[src/rtl/serial_adder.sv]
// Bit-serial adder: one full-adder cell and a registered carry, LSB first,
// one bit per clock, with a start/busy/done handshake.
// Optional build macro SERIAL_ADDER_SUB_EN adds a 'sub' input. When sub=1 the
// block computes a - b as a + ~b + 1.
module serial_adder #(
   parameter int unsigned WIDTH = 8
) (
   input  logic             clk,
   input  logic             rst_n,
   input  logic             start,
`ifdef SERIAL_ADDER_SUB_EN
   input  logic             sub,
`endif
   input  logic [WIDTH-1:0] a,
   input  logic [WIDTH-1:0] b,
   input  logic             c,
   output logic             busy,
   output logic             done,
   output logic [WIDTH-1:0] sum,
   output logic             carry
);

   localparam int unsigned CW = $clog2(WIDTH);

   typedef enum logic [1:0] {
      S_IDLE = 2'd0,
      S_ADD  = 2'd1,
      S_DONE = 2'd2
   } state_t;

   state_t           state;
   state_t           state_next;
   logic [WIDTH-1:0] sh_a;
   logic [WIDTH-1:0] sh_b;
   logic [WIDTH-1:0] res;
   logic             cy;
   logic [CW-1:0]    cnt;

   logic             last_bit;
   logic             s_bit;
   logic             cy_next;
   logic [WIDTH-1:0] ld_b;
   logic             ld_cy;

   // State register
   always_ff @(posedge clk or negedge rst_n) begin
      if (!rst_n) state <= S_IDLE;
      else        state <= state_next;
   end

   // Next-state logic plus the full-adder cell and the operand-load muxing
   always_comb begin
      state_next = state;
      last_bit   = (cnt == CW'(WIDTH - 1));
      s_bit      = sh_a[0] ^ sh_b[0] ^ cy;
      cy_next    = (sh_a[0] & sh_b[0]) | (sh_a[0] & cy) | (sh_b[0] & cy);
`ifdef SERIAL_ADDER_SUB_EN
      ld_b       = sub ? ~b : b;
      ld_cy      = sub ? 1'b1 : c;
`else
      ld_b       = b;
      ld_cy      = c;
`endif
      case (state)
         S_IDLE:  if (start) state_next = S_ADD;
         S_ADD:   if (last_bit) state_next = S_DONE;
         S_DONE:  state_next = S_IDLE;
         default: state_next = S_IDLE;
      endcase
   end

   // Handshake outputs, registered from the next state so they track the state register
   always_ff @(posedge clk or negedge rst_n) begin
      if (!rst_n) begin
         busy <= 1'b0;
         done <= 1'b0;
      end else begin
         busy <= (state_next == S_ADD);
         done <= (state_next == S_DONE);
      end
   end

   // Operand capture, bit-serial shifting and result update on the final bit
   always_ff @(posedge clk or negedge rst_n) begin
      if (!rst_n) begin
         sh_a  <= '0;
         sh_b  <= '0;
         res   <= '0;
         cy    <= 1'b0;
         cnt   <= '0;
         sum   <= '0;
         carry <= 1'b0;
      end else begin
         case (state)
            S_IDLE: begin
               if (start) begin
                  sh_a <= a;
                  sh_b <= ld_b;
                  cy   <= ld_cy;
                  cnt  <= '0;
               end
            end
            S_ADD: begin
               sh_a <= {1'b0, sh_a[WIDTH-1:1]};
               sh_b <= {1'b0, sh_b[WIDTH-1:1]};
               res  <= {s_bit, res[WIDTH-1:1]};
               cy   <= cy_next;
               cnt  <= cnt + CW'(1);
               if (last_bit) begin
                  sum   <= {s_bit, res[WIDTH-1:1]};
                  carry <= cy_next;
               end
            end
            default: ;
         endcase
      end
   end

endmodule

[config.mk]
export PLATFORM = ihp-sg13g2
export DESIGN_NAME = serial_adder
export DESIGN_NICKNAME = d
export VERILOG_FILES = /design/src/rtl/serial_adder.sv
export SDC_FILE = /design/constraint.sdc
export NUM_CORES = 1
export LEC_CHECK = 0
export BUFFER_PORTS_ARGS = -buffer_cell sg13g2_buf_2
export CORE_UTILIZATION = 56
export CTS_BUF_LIST = sg13g2_buf_4
export CTS_CLUSTER_SIZE = 8
export DETAILED_ROUTE_END_ITERATION = 12
export HOLD_SLACK_MARGIN = 0.05
export PLACE_DENSITY = 0.88
export SLEW_MARGIN = 10
export SYNTH_ARGS = -nofsm -noshare
export SYNTH_HDL_FRONTEND = slang
export SYNTH_SLANG_ARGS = --single-unit
export TNS_END_PERCENT = 30
[constraint.sdc]
create_clock -name clk -period 1.05 [get_ports clk]
set_input_delay 0.21 -clock clk [delete_from_list [all_inputs] [get_ports clk]]
set_output_delay 0.21 -clock clk [all_outputs]
set_load 0.05 [all_outputs]
# Word level (Yosys, flattened, before mapping)
# Index checks and enable logic that the tools add are counted.
# classes
muxes,11
bitwise_logic,7
eq_ne,5
add_sub_neg,1
reduce_logical,4
# op_table
operator,n
8-bit case mux with 2 select lines,2
8-bit 2-to-1 mux,2
3-bit case mux with 2 select lines,1
"2-bit by 1-bit equality test with 1-bit output, second input constant",2
2-bit 2-to-1 mux,2
2-bit case mux with 2 select lines,1
2-bit AND reduction,2
"3-bit by 1-bit adder with 3-bit output, second input constant",1
1-bit bitwise AND,3
"3-bit equality test, second input constant",1
3-bit 2-to-1 mux,1
"2-bit equality test, second input constant",1
2-bit logical NOT,1
"2-bit inequality test, second input constant",1
1-bit OR,2
1-bit case mux with 2 select lines,1
2-bit nonzero test,1
1-bit bitwise XOR,2
1-bit 2-to-1 mux,1
# totals
regBits,41
wordCells,38
output_inout_bits,11

# Logic depth before layout (Yosys ltp)
# Gate-level depths: netlist of the first run.
# depth
ltp_word,4
ltp_mapped,5
mapped_depth_nobuf,3

# Least setup slack after synthesis of the first run
# No wires, ideal clock.
# synth_path
path_kind,register to register
from,reg done (netlist name)
to,reg sh_a[0]
setup_ns,0.122
period_less_slack_ns,1.080
stages_incl_launch_ff,6
t_arrival_ns,0.959
required_ns,0.928
slack_ns,-0.030
path_buffers,2
path_cell_list,dfrbpq_1 > buf_16 > nand2b_2 > buf_8 > mux2_1 > mux2_1
# synth_rtl
element,line,rtl
"end signal, assigned",104,"sh_a <= {1'b0, sh_a[WIDTH-1:1]};"
"end, declared",33,logic [WIDTH-1:0] sh_a;

# Final worst setup path of the first run
# layout_path
from,reg done
to,out done
# layout_rtl
element,line,rtl
"start, declared",18,"output logic done,"
"start signal, assigned",79,done <= (state_next == S_DONE);
# No word-level cell between the ends.

==> metrics.cfg, run 1 <==
[status]
status=finished, final reports clean

[logic_synthesis]
ys_warn_count=1
synth.distinct_cells=20
ys_ff_latch=38
synth_common_cells=44 x mux2_1, 38 x dfrbpq_1, 8 x o21ai_1
netlist_instances=123
yosysTopAreaCell=dfrbpq_1
postSynthAreaPerCell_um2=25.4
yosysTopAreaCellShare_pct=59.5
yosysSeqAreaShare_pct=59.5
ys_top_cells_by_area=dfrbpq_1 60%, mux2_1 26%, o21ai_1 2.3%
syn-num-nets=143
syn_area_um2=3130
ys.flop_type=dfrbpq_1
yosysMostFrequentCell=mux2_1

[timing]
fin_crit_ns=0.978
skew_ns=0.00560
fin_crit_sh_pct=93.1
rsz0062_at_grt=no
slew_viol_final=0
relSlewSlack_pct=90.3
final-setup-viol-count=0
hold_violations=0
tightest_slew_ns=0.242
tns_ns=0
fanout_violations=0
fmax_ghz=1.02

[detailed_routing]
drt-total-wl_um=4970
initialDrtViolationCount=58
wl_metal4_um=69
wl_per_cell_um=28.1
postRouteAntennaNets=0
via_count=1088
vias_per_cell=6.15
wl_metal3_um=1950
dr.pass1.iters=4
metal2_length_um=2950
drc=0

[global_route]
grt_pass1_vias=1166
grt_max_degree=9
antenna_found_initial=0
grtUsageTotal_pct=6.20
grt_pass1_wl_um=7980
overflow=0

[pwr]
ir_drop_v=0.00652
p_leak_nw=131
p_per_area_nw_per_um2=1490
p_total_mw=5.40

[die]
die_h_um=110
die-area_um2=12000
fp.dieW_um=110
nWellTaps=0
rows=19
ios=31
coreArea_um2=5340
start_util_pct=58.5

[cells_and_area]
layout.nets=192
fillers=252
diodes=0
utilization_pct=67.9
multi_input_area_um2=1140
regArea_um2=1860
drive_gt1_share_pct=31.6
syn_to_final_growth_pct=16.1

[min_path]
hold_class=in -> reg
whs_path_depth=3

[clocking]
tritoncts=done
clkSinkCount=38
numCtsBuffers=9
clk_pin_slew_worst_paths_ns=0.04
cts_buffer_depth=2
postCtsHoldBufs=0
insertion_delay_ns=0.22
cts_root_buffer=buf_4
htree_num_levels=3

[place]
hpwl_um=3840
place.gp.congestion=0.469
io_buffer_count=30

[worst_setup_path]
rr_worst_depth=4
cp.arrival_ns=0.77
path_max_fanout=7
critPathKind=reg -> out
cp.required_ns=0.84
start_kind=flip-flop
worst_setup_path_end_kind=output port

[run]
drv_cap=0

-- layer usage --
layer   part of all wire [%]  track usage [%]  vias up
Metal1                     -                -      568
Metal2                    59             17.5      501
Metal3                    39             8.47       19
Metal4                   1.4                0        0
Metal5                     0                0        -
-- area by class of cell --
type	instances	share of cell area, %
repair buffers	44	12.1
clock buffers	9	3.60
multi-input cells	76	31.4
clock inverters	7	1.05
flip-flops and latches	38	51.3
inverters	3	0.450
-- final timing paths --
path / to / slack (ns) / startpoint
setup / recovery: done / 0.07 / done
hold / removal: sh_b[7] / 0.20 / b[7]
setup reg to reg: sum[5] / 0.11 / cnt[0]
hold reg to reg: sh_b[7] / 0.31 / sh_b[7]
max in group asynchronous: sh_b[6] / 0.50 / rst_n
min in group asynchronous: cnt[2] / 0.24 / rst_n
-- worst max-delay path: stages, from the launching register on --
cell      delay, ns
dfrbpq_2       0.22
buf_1          0.16
buf_4          0.17
-- power by group --
group	switching [mW]	internal, mW	total (mW)
Clock	0.344	0.334	0.679
Sequential	0.278	2.83	3.10
Combinational	0.758	0.860	1.62
-- per-stage QoR --
stage	hold slack (ns)	setup WS, ns	std cells	instance area (µm²)
after global routing	0.208	0.0109	177	3630
final	0.204	0.0724	177	3630
after CTS	0.197	0.00947	177	3620
after floorplan	0.277	0.0203	123	3130
after detailed placement	0.298	0.0250	161	3450
after global placement	0.291	0.109	161	3450
-- cells in the final DEF, fill, tap and decap left out --
cell / netlist / layout
a22oi_1: 2 / 2
or2_2: 1 / 1
nand2b_2: 1 / 1
a21oi_1: 2 / 2
mux2_1: 44 / 44
buf_8: 1 / 2
nor3_1: 2 / 2
nand2_1: 3 / 2
dfrbpq_2: 0 / 1
nor2_1: 4 / 4
nand2b_1: 1 / 1
dfrbpq_1: 38 / 37
buf_1: 0 / 5
buf_2: 3 / 33
buf_4: 1 / 13
inv_1: 3 / 10
xnor2_1: 2 / 2
nor2b_1: 2 / 2
nand2_2: 0 / 1
o21ai_1: 8 / 8
nor3_2: 1 / 1
mux2_2: 3 / 3
-- cells by family after synthesis --
family | after synthesis | synth area share [%]
flops | 38 | 59.5
buf+inv | 9 | 4.06
simple gates | 15 | 4.41
mux | 47 | 27.5
xor+xnor | 2 | 0.929
compound gates | 12 | 3.60
-- flip-flops by register name, indices dropped and copies added, names as in the netlist --
register and flops:
busy 1, sh_a 8, cnt 3, cy 1, done 1, sh_b 8
sum 8, carry 1, res 7
-- what timing repair did --
action                                 CTS  global route
endpoints found under the hold margin    0             0
setup endpoints to repair                0            10
setup buffers                            0             0
gates resized for setup                  0             3
(Power assumes the default switching activity.)
==> inputs of run 2 (changes only) <==
--- a/config.mk
+++ b/config.mk
@@ -5,6 +5,7 @@
 export SDC_FILE = /design/constraint.sdc
 export NUM_CORES = 1
 export LEC_CHECK = 0
+export ABC_AREA = 1
 export BUFFER_PORTS_ARGS = -buffer_cell sg13g2_buf_2
 export CORE_UTILIZATION = 56
 export CTS_BUF_LIST = sg13g2_buf_4
@@ -12,6 +13,7 @@
 export DETAILED_ROUTE_END_ITERATION = 12
 export HOLD_SLACK_MARGIN = 0.05
 export PLACE_DENSITY = 0.88
+export REMOVE_ABC_BUFFERS = 1
 export SLEW_MARGIN = 10
 export SYNTH_ARGS = -nofsm -noshare
 export SYNTH_HDL_FRONTEND = slang
==> metrics.cfg, run 2 <==
[status]
status=finished, final reports clean

[run]
drv_cap=0

[clocking]
insertion_delay_ns=0.21
numCtsBuffers=9
cts_buffer_depth=2
clk_pin_slew_worst_paths_ns=0.04
postCtsHoldBufs=0
tritoncts=done
htree_num_levels=3
cts_root_buffer=buf_4
cts_setup_buffers=0
clkSinkCount=38
cts.repair.resized=0

[detailed_routing]
initialDrtViolationCount=128
dr.pass1.iters=4
drc=0
drt-total-wl_um=5020
wl_metal3_um=2170
vias_per_cell=5.50
wl_per_cell_um=19.9
wl_metal4_um=186
postRouteAntennaNets=0
metal2_length_um=2660
via_count=1386

[worst_setup_path]
worst_setup_path_end_kind=flip-flop
start_kind=flip-flop
crit_chain=inv_4 > nand2_2 > buf_2 > buf_1 > nand2_1 > o21ai_1
crit_buf_inv=3
crit_slowest_cell=dfrbpq_1
r2r_slack_ns=0.12
cp.required_ns=1.12
critPathKind=reg -> reg
crit_family=buffers and inverters
rr_startpoint=done
critical_path.startpoint=done
cp.arrival_ns=1.00
path_max_fanout=8
critPathMaxStageDelay_ns=0.22

[logic_synthesis]
yosysMostFrequentCell=nand2_1
yosysSeqAreaShare_pct=58.1
synth_common_cells=48 x nand2_1, 41 x o21ai_1, 38 x dfrbpq_1
netlist_instances=198
postSynthAreaPerCell_um2=16.2
synth.distinct_cells=16
ys_top_cells_by_area=dfrbpq_1 58%, o21ai_1 12%, nand2_1 11%
yosysTopAreaCellShare_pct=58.1
ys.flop_type=dfrbpq_1
syn_area_um2=3210
ys_warn_count=1
yosysTopAreaCell=dfrbpq_1
ys_ff_latch=38

[die]
nWellTaps=0
start_util_pct=59.2
ios=31
die_h_um=111
coreArea_um2=5410
fp.dieW_um=111
die-area_um2=12200
rows=19

[timing]
fin_crit_sh_pct=89.0
final-setup-viol-count=0
fanout_violations=0
slew_viol_final=0
tightest_slew_ns=0.212
skew_ns=0.00485
fin_crit_ns=0.934
fmax_ghz=1.07
rsz0062_at_grt=no
setup_ws_ns=0.116
hold_violations=0
tns_ns=0
whs_ns=0.160
relSlewSlack_pct=91.5

[global_route]
grt_max_degree=9
overflow=0
antenna_found_initial=0
grtUsageTotal_pct=6.16
grt_pass1_vias=1454
grt_pass1_wl_um=8450

[min_path]
hold_class=in -> reg
hp-start=b[7]

[cells_and_area]
drive_gt1_share_pct=22.6
final_common_cell=nand2_1
diodes=0
design_area_um2=3680
fillers=279
finalNonFillerCells=252
layout.nets=272
reg_top3=sh_a: 8 flops, sh_b: 8 flops, sum: 8 flops
syn_to_final_growth_pct=14.8
mostFrequentLayoutCells=48 x nand2_1, 41 x o21ai_1, 38 x dfrbpq_1

[place]
hpwl_um=3930
dpl_worst_slack_ns=0.0798
placed_area_um2=3530
io_buffer_count=30
place.gp.congestion=0.479
dp.cells=241

[pwr]
ir_drop_v=0.0211
p_leak_nw=129
p_per_area_nw_per_um2=1570

-- run 2: logic make-up (layout without fill, tap and decap cells) --
| logic type | count (synthesis) | count (layout) | share of synthesized area [%] |
|---|---|---|---|
| buf+inv | 39 | 93 | 9.90 |
| flops | 38 | 38 | 58.1 |
| simple gates | 74 | 74 | 18.4 |
| xor+xnor | 2 | 2 | 0.905 |
| compound gates | 45 | 45 | 12.7 |
-- run 2: cell type report --
| class | count | area (µm²) | area share, % |
|---|---|---|---|
| sequential | 38 | 1860 | 50.6 |
| multi-input combinational | 121 | 1030 | 27.9 |
| timing repair buffer | 51 | 468 | 12.7 |
| inverter | 31 | 183 | 4.98 |
| clock buffer | 9 | 131 | 3.55 |
| clock inverter | 2 | 10.9 | 0.296 |
-- run 2: worst paths after layout --
path                            to  cells after the start
setup / recovery            res[3]                      6
setup reg to reg            res[3]                      6
min in group asynchronous   sum[1]                      1
hold reg to reg             sum[3]                      2
max in group asynchronous     done                      2
hold / removal             sh_b[7]                      3
-- run 2: per-stage QoR --
| stage | util [%] | power, mW |
|---|---|---|
| after CTS | 67.9 | 5.79 |
| after global placement | 65.3 | 5.03 |
| after global routing | 68.0 | 6.15 |
| final | 68.0 | 5.78 |
| after detailed placement | 65.3 | 5.15 |
| after floorplan | - | 4.46 |
-- run 2: power breakdown --
group / total [mW] / switching, mW / internal (mW)
logic: 1.98 / 1.27 / 0.705
registers: 3.17 / 0.224 / 2.95
clock network: 0.627 / 0.308 / 0.319
total: 5.78 / 1.81 / 3.97
-- run 2: worst reg2reg max path, stage delays in order (launching register included) --
cell and delay (ns):
dfrbpq_1 0.22, inv_4 0.04, nand2_2 0.08, buf_2 0.15, buf_1 0.16, nand2_1 0.09
o21ai_1 0.06
-- run 2: metal layers --
layer	track usage [%]	part of all wire, %	up-vias
Metal3	9.68	43	28
Metal2	15.7	53	599
Metal1	-	-	759
Metal5	0	0	-
Metal4	0	3.7	0
==> inputs of run 3 (changes only) <==
--- a/config.mk
+++ b/config.mk
@@ -7,7 +7,9 @@
 export LEC_CHECK = 0
 export ABC_AREA = 1
 export BUFFER_PORTS_ARGS = -buffer_cell sg13g2_buf_2
-export CORE_UTILIZATION = 56
+export CELL_PAD_IN_SITES_DETAIL_PLACEMENT = 0
+export CELL_PAD_IN_SITES_GLOBAL_PLACEMENT = 2
+export CORE_UTILIZATION = 37
 export CTS_BUF_LIST = sg13g2_buf_4
 export CTS_CLUSTER_SIZE = 8
 export DETAILED_ROUTE_END_ITERATION = 12
==> metrics.cfg, run 3 (synthesis results as in run 2) <==
[timing]
fin_crit_sh_pct=88.9
fmax_ghz=1.07
skew_ns=0.00481
hold_violations=0
slew_viol_final=0
rsz0062_at_grt=no
fanout_violations=0
tightest_slew_ns=0.224
final-setup-viol-count=0
tns_ns=0
setup_ws_ns=0.117
fin_crit_ns=0.933
relSlewSlack_pct=91.1

[detailed_routing]
dr.pass1.iters=3
drc=0
initialDrtViolationCount=52
wl_per_cell_um=19.9
vias_per_cell=5.27
via_count=1317
postRouteAntennaNets=0
drt-total-wl_um=4990

[cells_and_area]
fillers=527
mostFrequentLayoutCells=48 x nand2_1, 41 x o21ai_1, 38 x dfrbpq_1
drive_gt1_share_pct=21.2
diodes=0
final_common_cell=nand2_1
syn_to_final_growth_pct=13.5
layout.nets=270
design_area_um2=3640
reg_top3=sh_a: 8 flops, sh_b: 8 flops, sum: 8 flops

[clocking]
cts_setup_buffers=0
clkSinkCount=38
clk_pin_slew_worst_paths_ns=0.04
htree_num_levels=3
postCtsHoldBufs=0
numCtsBuffers=9
tritoncts=done
cts.repair.resized=0
cts_buffer_depth=2
cts_root_buffer=buf_4
insertion_delay_ns=0.22

[worst_setup_path]
critPathMaxStageDelay_ns=0.22
critPathKind=reg -> reg
path_max_fanout=8
start_kind=flip-flop
crit_chain=nand2_2 > nand2_2 > buf_1 > nand3_1 > o21ai_1
crit_family=simple AND/OR/NAND/NOR gates
cp.required_ns=1.14
cp.arrival_ns=1.02
cpMostUsedCell=nand2_2
worst_setup_path_end_kind=flip-flop
crit_buf_inv=1
crit_slowest_cell=dfrbpq_1

[place]
place.gp.congestion=0.462
hpwl_um=3890
dpl_worst_slack_ns=0.0939
placed_area_um2=3500
io_buffer_count=30

[global_route]
antenna_found_initial=0
grt_pass1_vias=1444
overflow=0
grtUsageTotal_pct=4.69
grt_pass1_wl_um=8280
grt_max_degree=9

[die]
rows=24
nWellTaps=0
ios=31
start_util_pct=38.1
die_h_um=128
coreArea_um2=8400
fp.dieW_um=128
die-area_um2=16400

[status]
status=finished, final reports clean

[run]
drv_cap=0

[pwr]
ir_drop_v=0.0133
p_leak_nw=314
p_total_mw=5.66
p_per_area_nw_per_um2=1550

[min_path]
hold_class=in -> reg

run 3: cell types whose count changed in the layout (fill, tap and decap cells not counted):
cell	previous run	this run
inv_2	2	3
buf_2	36	32
buf_8	2	0
buf_4	9	11
buf_1	13	15
inv_4	2	1
run 3: worst paths after layout:
| check | start | to | slack, ns | depth (start not counted) |
|---|---|---|---|---|
| min in group asynchronous | rst_n | done | 0.22 | 1 |
| hold / removal | b[7] | sh_b[7] | 0.17 | 3 |
| hold reg to reg | sum[1] | sum[1] | 0.29 | 2 |
| setup / recovery | busy | sh_b[1] | 0.12 | 5 |
| setup reg to reg | busy | sh_b[1] | 0.12 | 5 |
| max in group asynchronous | rst_n | res[3] | 0.53 | 2 |
run 3: per-stage QoR:
| stage | hold slack, ns | instances | util, % |
|---|---|---|---|
| 3_3_place_gp | 0.277 | 239 | 41.6 |
| 2_1_floorplan | 0.268 | 190 | - |
| 5_1_grt | 0.163 | 250 | 43.3 |
| 6_report | 0.174 | 250 | 43.3 |
| 4_1_cts | 0.165 | 250 | 43.3 |
| 3_5_place_dp | 0.281 | 239 | 41.6 |
run 3: power breakdown:
part / internal [mW] / switching [mW]
clock: 0.319 / 0.310
combinational: 0.655 / 1.21
sequential: 2.94 / 0.213
run 3: tightest hold or removal path, cell delays in order:
cell	delay, ns
buf_2	0.06
nand3_1	0.04
o21ai_1	0.05
run 3: area by class of cell:
class	count	area [µm²]	area share [%]
Multi-Input combinational cell	121	1030	28.2
Timing Repair Buffer	49	428	11.8
Inverter	31	180	4.94
Clock buffer	9	131	3.59
Clock inverter	2	10.9	0.299
Sequential cell	38	1860	51.2
run 3: metal layers:
layer   wire length, µm  vias to the layer above  GRT usage (%)  share of wire, %
Metal1                -                      757              -                 -
Metal2             2620                      558           11.6                52
Metal3             2360                        2           7.62                47
Metal4               15                        0              0              0.30
Metal5                0                        -              0                 0
